[config.mk]
export PLATFORM = ihp-sg13g2
export DESIGN_NAME = bits2bytes_stream
export DESIGN_NICKNAME = d
export VERILOG_FILES = /design/src/rtl/bits2bytes_stream.sv
export SDC_FILE = /design/constraint.sdc
export NUM_CORES = 1
export LEC_CHECK = 0
export ABC_AREA = 1
export BUFFER_PORTS_ARGS = -buffer_cell sg13g2_buf_2
export CORE_ASPECT_RATIO = 0.5
export CORE_MARGIN = 20
export CORE_UTILIZATION = 45
export DETAILED_ROUTE_END_ITERATION = 10
export PLACE_DENSITY = 0.64
export SYNTH_ARGS = -nofsm -noshare
export SYNTH_HDL_FRONTEND = slang
export SYNTH_SLANG_ARGS = --single-unit
[constraint.sdc]
create_clock -name clk_i -period 2.35 [get_ports clk_i]
set_input_delay 0.47 -clock clk_i [delete_from_list [all_inputs] [get_ports clk_i]]
set_output_delay 0.47 -clock clk_i [all_outputs]
set_load 0.01 [all_outputs]
[src/rtl/bits2bytes_stream.sv]
// -----------------------------------------------------------------------------
// bits2bytes_stream
//
// Packs a stream of d-bit symbols (d chosen per packet, 1..IN_W) LSB-first
// into a bit accumulator and emits OUT_BYTES-wide byte beats. When the last
// symbol of a packet has been accepted, the residue is flushed as a final
// beat, zero-padded to a byte boundary, with the number of valid bytes.
//
// Ports:
//   clk_i         clock, rising edge
//   rst_i         synchronous reset, active-high
//   d_i           symbol width for the current packet (0 or >IN_W -> IN_W)
//   in_valid_i    input symbol valid
//   in_ready_o    input ready (registered state only)
//   in_data_i     symbol; bits above d are ignored
//   in_last_i     last symbol of packet
//   out_valid_o   output beat valid
//   out_ready_i   output ready
//   out_data_o    packed bytes, byte i = out_data_o[8i+:8]
//   out_nbytes_o  number of valid bytes in the beat
//   out_last_o    final beat of packet
// -----------------------------------------------------------------------------
module bits2bytes_stream #(
    parameter int IN_W      = 12,
    parameter int OUT_BYTES = 4
) (
    input  logic                           clk_i,
    input  logic                           rst_i,
    input  logic [3:0]                     d_i,
    input  logic                           in_valid_i,
    output logic                           in_ready_o,
    input  logic [IN_W-1:0]                in_data_i,
    input  logic                           in_last_i,
    output logic                           out_valid_o,
    input  logic                           out_ready_i,
    output logic [OUT_BYTES*8-1:0]         out_data_o,
    output logic [$clog2(OUT_BYTES+1)-1:0] out_nbytes_o,
    output logic                           out_last_o
);

    localparam int OUT_W = OUT_BYTES * 8;
    localparam int ACC_W = OUT_W + IN_W;
    localparam int CNT_W = $clog2(ACC_W + 1);
    localparam int NB_W  = $clog2(OUT_BYTES + 1);

    localparam logic [CNT_W:0]   ROOM_MAX = (CNT_W + 1)'(ACC_W);
    localparam logic [CNT_W-1:0] BEAT_BITS = CNT_W'(OUT_W);

    // Out-of-range widths fall back to the full symbol width.
    function automatic logic [CNT_W-1:0] eff_width(input logic [3:0] d);
        if (d == 4'd0 || int'(d) > IN_W) begin
            return CNT_W'(IN_W);
        end
        return CNT_W'(d);
    endfunction

    // Number of bytes needed to hold c bits.
    function automatic logic [NB_W-1:0] ceil_bytes(input logic [CNT_W-1:0] c);
        logic [CNT_W:0] t;
        t = {1'b0, c} + (CNT_W + 1)'(7);
        return NB_W'(t >> 3);
    endfunction

    logic [ACC_W-1:0] acc_q, acc_d;
    logic [CNT_W-1:0] cnt_q, cnt_d;
    logic             flush_q, flush_d;

    logic [CNT_W-1:0] d_eff;
    logic [CNT_W:0]   room_sum;
    logic             full_beat;
    logic             pop;
    logic             accept;
    logic [ACC_W-1:0] acc_pop;
    logic [CNT_W-1:0] cnt_pop;
    logic             flush_pop;
    logic [IN_W-1:0]  sym_mask;

    assign d_eff    = eff_width(d_i);
    assign room_sum = {1'b0, cnt_q} + {1'b0, d_eff};

    // Ready looks only at registered state, so a symbol is accepted only if it
    // fits even when no pop happens this cycle.
    assign in_ready_o = !flush_q && (room_sum <= ROOM_MAX);

    assign full_beat    = (cnt_q >= BEAT_BITS);
    assign out_valid_o  = full_beat || (flush_q && cnt_q != '0);
    assign out_data_o   = acc_q[OUT_W-1:0];
    assign out_nbytes_o = !out_valid_o ? '0 :
                          full_beat    ? NB_W'(OUT_BYTES) : ceil_bytes(cnt_q);
    // A full beat ends the packet only when it drains the accumulator exactly;
    // a partial beat can only exist while flushing.
    assign out_last_o   = flush_q && (full_beat ? (cnt_q == BEAT_BITS) : (cnt_q != '0));

    assign pop    = out_valid_o && out_ready_i;
    assign accept = in_valid_i && in_ready_o;

    always_comb begin
        acc_pop   = acc_q;
        cnt_pop   = cnt_q;
        flush_pop = flush_q;

        // Pop first; a non-last pop is always a full beat.
        if (pop) begin
            if (out_last_o) begin
                acc_pop   = '0;
                cnt_pop   = '0;
                flush_pop = 1'b0;
            end else begin
                acc_pop = acc_q >> OUT_W;
                cnt_pop = cnt_q - BEAT_BITS;
            end
        end

        sym_mask = {IN_W{1'b1}} >> (CNT_W'(IN_W) - d_eff);

        acc_d   = acc_pop;
        cnt_d   = cnt_pop;
        flush_d = flush_pop;

        // Append at the post-pop fill level so a pop and accept can share a cycle.
        if (accept) begin
            acc_d = acc_pop | (ACC_W'(in_data_i & sym_mask) << cnt_pop);
            cnt_d = cnt_pop + d_eff;
            if (in_last_i) begin
                flush_d = 1'b1;
            end
        end
    end

    always_ff @(posedge clk_i) begin
        if (rst_i) begin
            acc_q   <= '0;
            cnt_q   <= '0;
            flush_q <= 1'b0;
        end else begin
            acc_q   <= acc_d;
            cnt_q   <= cnt_d;
            flush_q <= flush_d;
        end
    end

endmodule
[ihp-sg13g2_excerpts/config.mk]
# Excerpt of ihp-sg13g2/config.mk
# The design's config.mk overrides what is set with ?=.
export DONT_USE_CELLS += \
sg13g2_lgcp_1 \
sg13g2_sighold \
sg13g2_slgcp_1 \
sg13g2_dfrbp_2
export IO_PLACER_V ?= Metal2
export IO_PLACER_H ?= Metal3
export MIN_ROUTING_LAYER    ?= Metal2
export MAX_ROUTING_LAYER    ?= Metal5
[ihp-sg13g2_excerpts/tech.lef]
# Excerpt of ihp-sg13g2/lef/sg13g2_tech.lef
LAYER Metal2
  TYPE ROUTING ;
  DIRECTION VERTICAL ;
  PITCH 0.48 ;
  WIDTH 0.20 ;
END Metal2
LAYER Metal3
  TYPE ROUTING ;
  DIRECTION HORIZONTAL ;
  PITCH 0.42 ;
  WIDTH 0.20 ;
END Metal3
LAYER Metal4
  TYPE ROUTING ;
  DIRECTION VERTICAL ;
  PITCH 0.48 ;
  WIDTH 0.20 ;
END Metal4
LAYER Metal5
  TYPE ROUTING ;
  DIRECTION HORIZONTAL ;
  PITCH 0.42 ;
  WIDTH 0.20 ;
END Metal5
# Excerpt of ihp-sg13g2/lef/sg13g2_stdcell.lef
SITE CoreSite
  CLASS CORE ;
  SIZE 0.48 BY 3.78 ;
END CoreSite
[ihp-sg13g2_excerpts/setRC.tcl]
# Excerpt of ihp-sg13g2/setRC.tcl
# kohm/um and pF/um, for estimates until the routed wires are extracted.
set_layer_rc -layer Metal2 -resistance 2.53519E-03 -capacitance 1.69121E-04
set_layer_rc -layer Metal3 -resistance 1.54329E-03 -capacitance 1.82832E-04
set_layer_rc -layer Metal4 -resistance 6.31424E-04 -capacitance 1.66454E-04
set_layer_rc -layer Metal5 -resistance 6.84051E-04 -capacitance 8.57431E-05
set_wire_rc -signal -resistance 2.07259E-03 -capacitance 1.73072E-04
set_wire_rc -clock -resistance 2.48603E-03 -capacitance 1.44812E-04
[ihp-sg13g2_excerpts/cells.lib]
/* An excerpt, not the whole library; the values are those that the flow read. It holds, for a
   selection of cell families, the type with the most instances after synthesis. It also covers part
   of the worst setup path after synthesis. Delay tables are given for some arcs of that path, cut
   to the rows and columns near its slews and loads. Everything else is left out. */
/* ihp-sg13g2/lib/sg13g2_stdcell_typ_1p20V_25C.lib */
library (sg13g2_stdcell_typ_1p20V_25C) {
  delay_model : table_lookup;
  capacitive_load_unit (1,pf);
  leakage_power_unit : "1pW";
  time_unit : "1ns";
  voltage_unit : "1V";
  nom_temperature : 25;
  nom_voltage : 1.2;
  operating_conditions (sg13g2_stdcell_typ_1p20V_25C) {
    process : 1;
    temperature : 25;
    voltage : 1.2;
  }
  lu_table_template (TIMING_DELAY_7x7ds1) {
    variable_1 : input_net_transition;
    variable_2 : total_output_net_capacitance;
  }
  cell (sg13g2_a21oi_1) {
    area : 9.072;
    cell_leakage_power : 114.477;
    pin (Y) {
      direction : "output";
      function : "!((A1*A2)+B1)";
    }
    pin (A1) {
      direction : "input";
      capacitance : 0.00301392;
    }
    pin (A2) {
      direction : "input";
      capacitance : 0.00304949;
    }
    pin (B1) {
      direction : "input";
      capacitance : 0.00287829;
    }
  }
  cell (sg13g2_buf_1) {
    area : 7.2576;
    cell_leakage_power : 110.317;
    pin (X) {
      direction : "output";
      function : "A";
    }
    pin (A) {
      direction : "input";
      capacitance : 0.00226339;
    }
  }
  cell (sg13g2_buf_16) {
    area : 45.36;
    pin (X) {
      direction : "output";
      function : "A";
      timing () {
        related_pin : "A";
        timing_sense : positive_unate;
        timing_type : combinational;
        cell_rise (TIMING_DELAY_7x7ds1) {
          index_1 ("0.0186, 0.0966");
          index_2 ("0.001, 0.3744");
          values ( \
            "0.0559696, 0.129942", \
            "0.09361, 0.168776" \
          );
        }
      }
    }
    pin (A) {
      direction : "input";
      capacitance : 0.0170499;
    }
  }
  cell (sg13g2_dfrbpq_1) {
    area : 48.9888;
    cell_leakage_power : 510.516;
    pin (Q) {
      direction : "output";
      function : "IQ";
    }
    pin (CLK) {
      direction : "input";
      capacitance : 0.00276968;
    }
    pin (D) {
      direction : "input";
      capacitance : 0.00141962;
    }
    pin (RESET_B) {
      direction : "input";
      capacitance : 0.00508666;
    }
    ff (IQ,IQN) {
      clear : "RESET_B'";
      clocked_on : "CLK";
      next_state : "D";
    }
  }
  cell (sg13g2_nand2_1) {
    area : 7.2576;
    cell_leakage_power : 81.2456;
    pin (Y) {
      direction : "output";
      function : "!(A*B)";
      timing () {
        related_pin : "B";
        timing_sense : negative_unate;
        timing_type : combinational;
        cell_fall (TIMING_DELAY_7x7ds1) {
          index_1 ("0.0186, 0.0966");
          index_2 ("0.001, 0.0234, 0.039");
          values ( \
            "0.0350609, 0.128175, 0.191859", \
            "0.0596944, 0.16506, 0.229528" \
          );
        }
      }
    }
    pin (A) {
      direction : "input";
      capacitance : 0.00288593;
    }
    pin (B) {
      direction : "input";
      capacitance : 0.00297812;
    }
  }
  cell (sg13g2_nor2_1) {
    area : 7.2576;
    pin (Y) {
      direction : "output";
      function : "!(A+B)";
      timing () {
        related_pin : "B";
        timing_sense : negative_unate;
        timing_type : combinational;
        cell_fall (TIMING_DELAY_7x7ds1) {
          index_1 ("0.0186, 0.0966");
          index_2 ("0.001, 0.0234, 0.039");
          values ( \
            "0.0219387, 0.0737406, 0.108211", \
            "0.0431965, 0.119781, 0.157191" \
          );
        }
      }
    }
    pin (A) {
      direction : "input";
      capacitance : 0.00304068;
    }
    pin (B) {
      direction : "input";
      capacitance : 0.00291906;
    }
  }
  cell (sg13g2_o21ai_1) {
    area : 9.072;
    pin (Y) {
      direction : "output";
      function : "!((A1+A2)*B1)";
      timing () {
        related_pin : "A1";
        timing_sense : negative_unate;
        timing_type : combinational;
        cell_rise (TIMING_DELAY_7x7ds1) {
          index_1 ("0.0186, 0.0966, 0.174");
          index_2 ("0.001, 0.0234");
          values ( \
            "0.0668415, 0.223627", \
            "0.0953483, 0.256032", \
            "0.113884, 0.283765" \
          );
        }
      }
    }
    pin (A1) {
      direction : "input";
      capacitance : 0.00337155;
    }
    pin (A2) {
      direction : "input";
      capacitance : 0.0033406;
    }
    pin (B1) {
      direction : "input";
      capacitance : 0.00320963;
    }
  }
}
-- Use of the excerpt's cells after synthesis
- instances and area (cell ; number ; area of all instances (um2)):
    nand2_1 ; 111 ; 805.6
    a21oi_1 ; 59 ; 535.2
    dfrbpq_1 ; 51 ; 2498.4
    buf_1 ; 48 ; 348.4
    nor2_1 ; 35 ; 254.0
    o21ai_1 ; 31 ; 281.2
    buf_16 ; 1 ; 45.4
    other types (24) ; 239 ; 2247.4
    all cells ; 575 ; 7015.7

-- Slew, load and delay along the worst setup path after synthesis
Ideal clock, no wire load.
- kind: input-to-reg
- input arrival: 0.4700 ns
- arc by arc (cell ; pins ; transitions ; slew at the input (ns) ; load (pF) ; cell delay (ns)):
    nand2_1 ; B -> Y ; rise -> fall ; 0.0000 ; 0.0057 ; 0.0480
    inv_1 ; A -> Y ; fall -> rise ; 0.0416 ; 0.0060 ; 0.0421
    nor2_1 ; B -> Y ; rise -> fall ; 0.0367 ; 0.0114 ; 0.0535
    nor2_1 ; B -> Y ; fall -> rise ; 0.0448 ; 0.0064 ; 0.0764
    inv_1 ; A -> Y ; rise -> fall ; 0.0755 ; 0.0033 ; 0.0416
    o21ai_1 ; A1 -> Y ; fall -> rise ; 0.0276 ; 0.0029 ; 0.0836
    nand3_1 ; A -> Y ; rise -> fall ; 0.0742 ; 0.0030 ; 0.0753
    a21oi_1 ; A1 -> Y ; fall -> rise ; 0.0596 ; 0.0057 ; 0.0888
    nand3_1 ; C -> Y ; rise -> fall ; 0.0753 ; 0.0036 ; 0.0917
    buf_4 ; A -> X ; fall -> fall ; 0.0576 ; 0.0140 ; 0.0903
    nor2_1 ; B -> Y ; fall -> rise ; 0.0272 ; 0.0060 ; 0.0680
    inv_1 ; A -> Y ; rise -> fall ; 0.0705 ; 0.0056 ; 0.0475
    nor2_1 ; B -> Y ; fall -> rise ; 0.0335 ; 0.0087 ; 0.0862
    buf_8 ; A -> X ; rise -> rise ; 0.0915 ; 0.0444 ; 0.1084
    buf_16 ; A -> X ; rise -> rise ; 0.0383 ; 0.0310 ; 0.0714
    nand3_1 ; B -> Y ; rise -> fall ; 0.0226 ; 0.0030 ; 0.0668
    a21oi_1 ; A2 -> Y ; fall -> rise ; 0.0586 ; 0.0014 ; 0.0718
- arrival: 1.6813 ns
- data required time: 2.2238 ns
- setup slack: 0.5425 ns

==> summary.md <==
| Metric | Value |
|---|---|
| Final number of hold-violating endpoints | `0` |
| Crit Path Class | `in -> reg` |
| Period Utilization, post-route | `0.900` |
| FF/Latch Area | `2500 sq um` |
| First-pass GRT wire length | `25,300 um` |
| Minimum clock period | `2.11 ns` |
| Synth Warn # | `1` |
| # Post-CTS Setup Buffers | `0` |
| Worst Min Path Start | `acc_q[12]` |
| First drt pass iteration count | `4` |
| Sw frac | `0.251` |
| Port Buffers | `58` |
| # diodes | `0` |
| Post-synthesis cell area | `7020 sq um` |
| Total of max-cap violations | `0` |
| Vias per Instance | `5.67` |
| Hold WC Path Type | `reg -> reg` |
| Fillers | `927` |
| Mean post-synth cell area | `12.2 sq um` |
| Gr usage total | `0.0792` |
| Fin Clk Skew | `0.00668 ns` |
| Die area | `27,800 sq um` |
| Synth Register Bits | `51` |
| Multi-input gate area | `3550 sq um` |
| Share of the synthesized area in the top cell type | `0.356` |
| Clock power share | `0.233` |
| Skew-Pair Late Insertion Delay | `0.18 ns` |
| Die X | `217 um` |
| Cell with the most instances after synthesis | `nand2_1` |
| Post-route ant nets | `0` |
| Gpl congestion | `0.521` |
| Clock buffer count from CTS | `9` |
| Layout cell share with drive strength beyond 1 | `0.135` |
| Core ar. | `14,600 sq um` |
| Starting Density | `0.479` |
| R2R setup slack | `0.29 ns` |
| RSZ-0062 raised after global routing | `false` |
| Worst vdd ir | `3200 uV` |
| PwrDens | `288 nW/um^2` |
| H-tree levels | `3` |
| Antenna violations before repair | `0` |
| Gr ovfl total | `0` |
| Placement Rows | `22` |
| Max-fanout violation count | `0` |
| Total negative slack | `0 ns` |
| # setup viols final | `0` |
| Pins Over Slew Limit | `0` |
| Die height | `128 um` |
| Worst Hold End | `acc_q[12]` |
| Cell internal pwr | `1.69 mW` |
| # nets final | `699` |
| Leak pwr | `442 nW` |
| Least-Margin Pin Slew | `0.305 ns` |
| Synth-to-Final Area Change | `11.9%` |
| Synth unique cells | `31` |
| CTS Sinks | `51` |
| Clock slew at reported path FFs | `0.03 ns` |
| Number of global-route vias before repair | `4,156` |
| R2R depth | `12` |
| Hold_ws | `0.302 ns` |
| Final WL | `16,200 um` |
| Worst R2R Start | `cnt_q[1]` |
| Crit Path Max Fanout | `8` |
| Vias | `3,863` |
| Sequential power share | `0.563` |
| Slew margin rel. | `0.878` |
| Combinational power share | `0.204` |
| PostCTS Resize Cnt | `0` |
| Iter 0 DRT Violations | `138` |
| Worst endpoint required time | `2.40 ns` |
| Type of destination of the critical path | `flop` |
| Most used DFF post-synth | `dfrbpq_1` |
| Top cells by area, synth | `dfrbpq_1 36%, nand3_1 13%, nand2_1 11%` |
| Startpoint class of the critical path | `primary input` |
| CTS tree | `built` |
| CTS Buffer Depth | `2` |
| Highest Clock Rate | `0.473 GHz` |
| P_sw | `567 uW` |
| WP data arrival | `2.16 ns` |
| Drt drc | `0` |
| Outcome | `finished clean` |
| R2R Path End | `acc_q[42]` |
| CTS Hold Bufs | `0` |
| DP Wirelength | `13,600 um` |
| I/O Pins | `59` |
| Synth area leader | `dfrbpq_1` |
| Largest net degree at the start of global routing | `9` |
| Wire per inst | `23.9 um` |
| Num tapcells | `0` |
| Post-synthesis sequential area ratio | `0.356` |
| Synth Instances | `575` |
| Top post-synthesis cells by count | `111 x nand2_1, 101 x nand3_1, 59 x a21oi_1, 51 x dfrbpq_1, 48 x buf_1` |
| Clock root buffer | `buf_8` |
| Hold Path Depth | `2` |
[state kept, by name, summed over array words and instances (netlist names)]
signal   cells
flush_q      1
cnt_q        6
acc_q       44
[how the worst max path moves through the flow]
stage	startpoint	endpoint	slack, ns	cells past startpoint
after global routing	d_i[3]	acc_q[11]	0.07	17
after detailed placement	d_i[1]	acc_q[11]	0.07	15
after floorplan	d_i[3]	acc_q[21]	0.54	17
after global placement	d_i[1]	acc_q[25]	0.16	13
final	d_i[1]	acc_q[11]	0.24	15
after CTS	d_i[1]	acc_q[11]	0.27	15
[worst max-delay path, stage by stage]
cell	delay, ns
buf_2	0.08
nor2_1	0.08
a21oi_1	0.19
nand2_1	0.11
o21ai_1	0.06
nand3_1	0.09
a21oi_1	0.10
nand3_1	0.15
nor2_1	0.12
inv_1	0.07
nor2_1	0.08
buf_1	0.17
buf_1	0.18
nand3_1	0.12
a21oi_1	0.09
[power by group through the flow]
stage,registers (mW),clock network [mW],logic (mW)
floorplan,1.27,0,0.350
global placement,1.28,0,0.455
detailed placement,1.29,0,0.457
CTS,1.27,0.536,0.459
global route,1.28,0.567,0.517
finish,1.27,0.526,0.462
[stage by stage]
| stage | cells | util | setup WS, ns | instance area [sq um] | total power [mW] |
|---|---|---|---|---|---|
| floorplan | 625 | - | 0.543 | 7380 | 1.62 |
| global placement | 667 | 0.520 | 0.163 | 7610 | 1.74 |
| detailed placement | 667 | 0.520 | 0.0739 | 7610 | 1.74 |
| CTS | 681 | 0.536 | 0.269 | 7850 | 2.27 |
| global route | 681 | 0.536 | 0.0651 | 7850 | 2.36 |
| finish | 681 | 0.536 | 0.236 | 7850 | 2.26 |
[cell type report]
type                       count  area share
inverter                      51      0.0386
sequential                    51       0.318
timing repair buffer         107       0.113
multi-input combinational    407       0.453
clock inverter                 5     0.00347
tie                           51      0.0471
clock buffer                   9      0.0270
[layer usage]
metal   global-route usage  vias to the layer above  routed length (um)
Metal1                   -                     2077                   -
Metal2               0.167                     1728                7330
Metal3               0.150                       56                8550
Metal4             0.00150                        2                 353
Metal5                   0                        -                  13
[placed cells by master, fill, tap and decap left out, drive strengths merged, types with 9 or more instances in the layout]
| master | netlist | routed |
|---|---|---|
| nand2 | 116 | 116 |
| buf | 65 | 116 |
| nand3 | 101 | 101 |
| a21oi | 61 | 61 |
| inv | 51 | 56 |
| dfrbpq | 51 | 51 |
| tiehi | 1 | 51 |
| nor2 | 39 | 39 |
| o21ai | 31 | 31 |
| a22oi | 16 | 16 |
| nand2b | 11 | 11 |
| nor3 | 9 | 9 |
[cells by family after synthesis]
logic type      after synthesis  share of synthesized area
compound gates              113                      0.155
other cells                   1                    0.00103
buf+inv                     116                      0.136
xor+xnor                      4                    0.00828
simple gates                290                      0.344
flops                        51                      0.356
No activity file was read; power rests on OpenSTA's default activity.
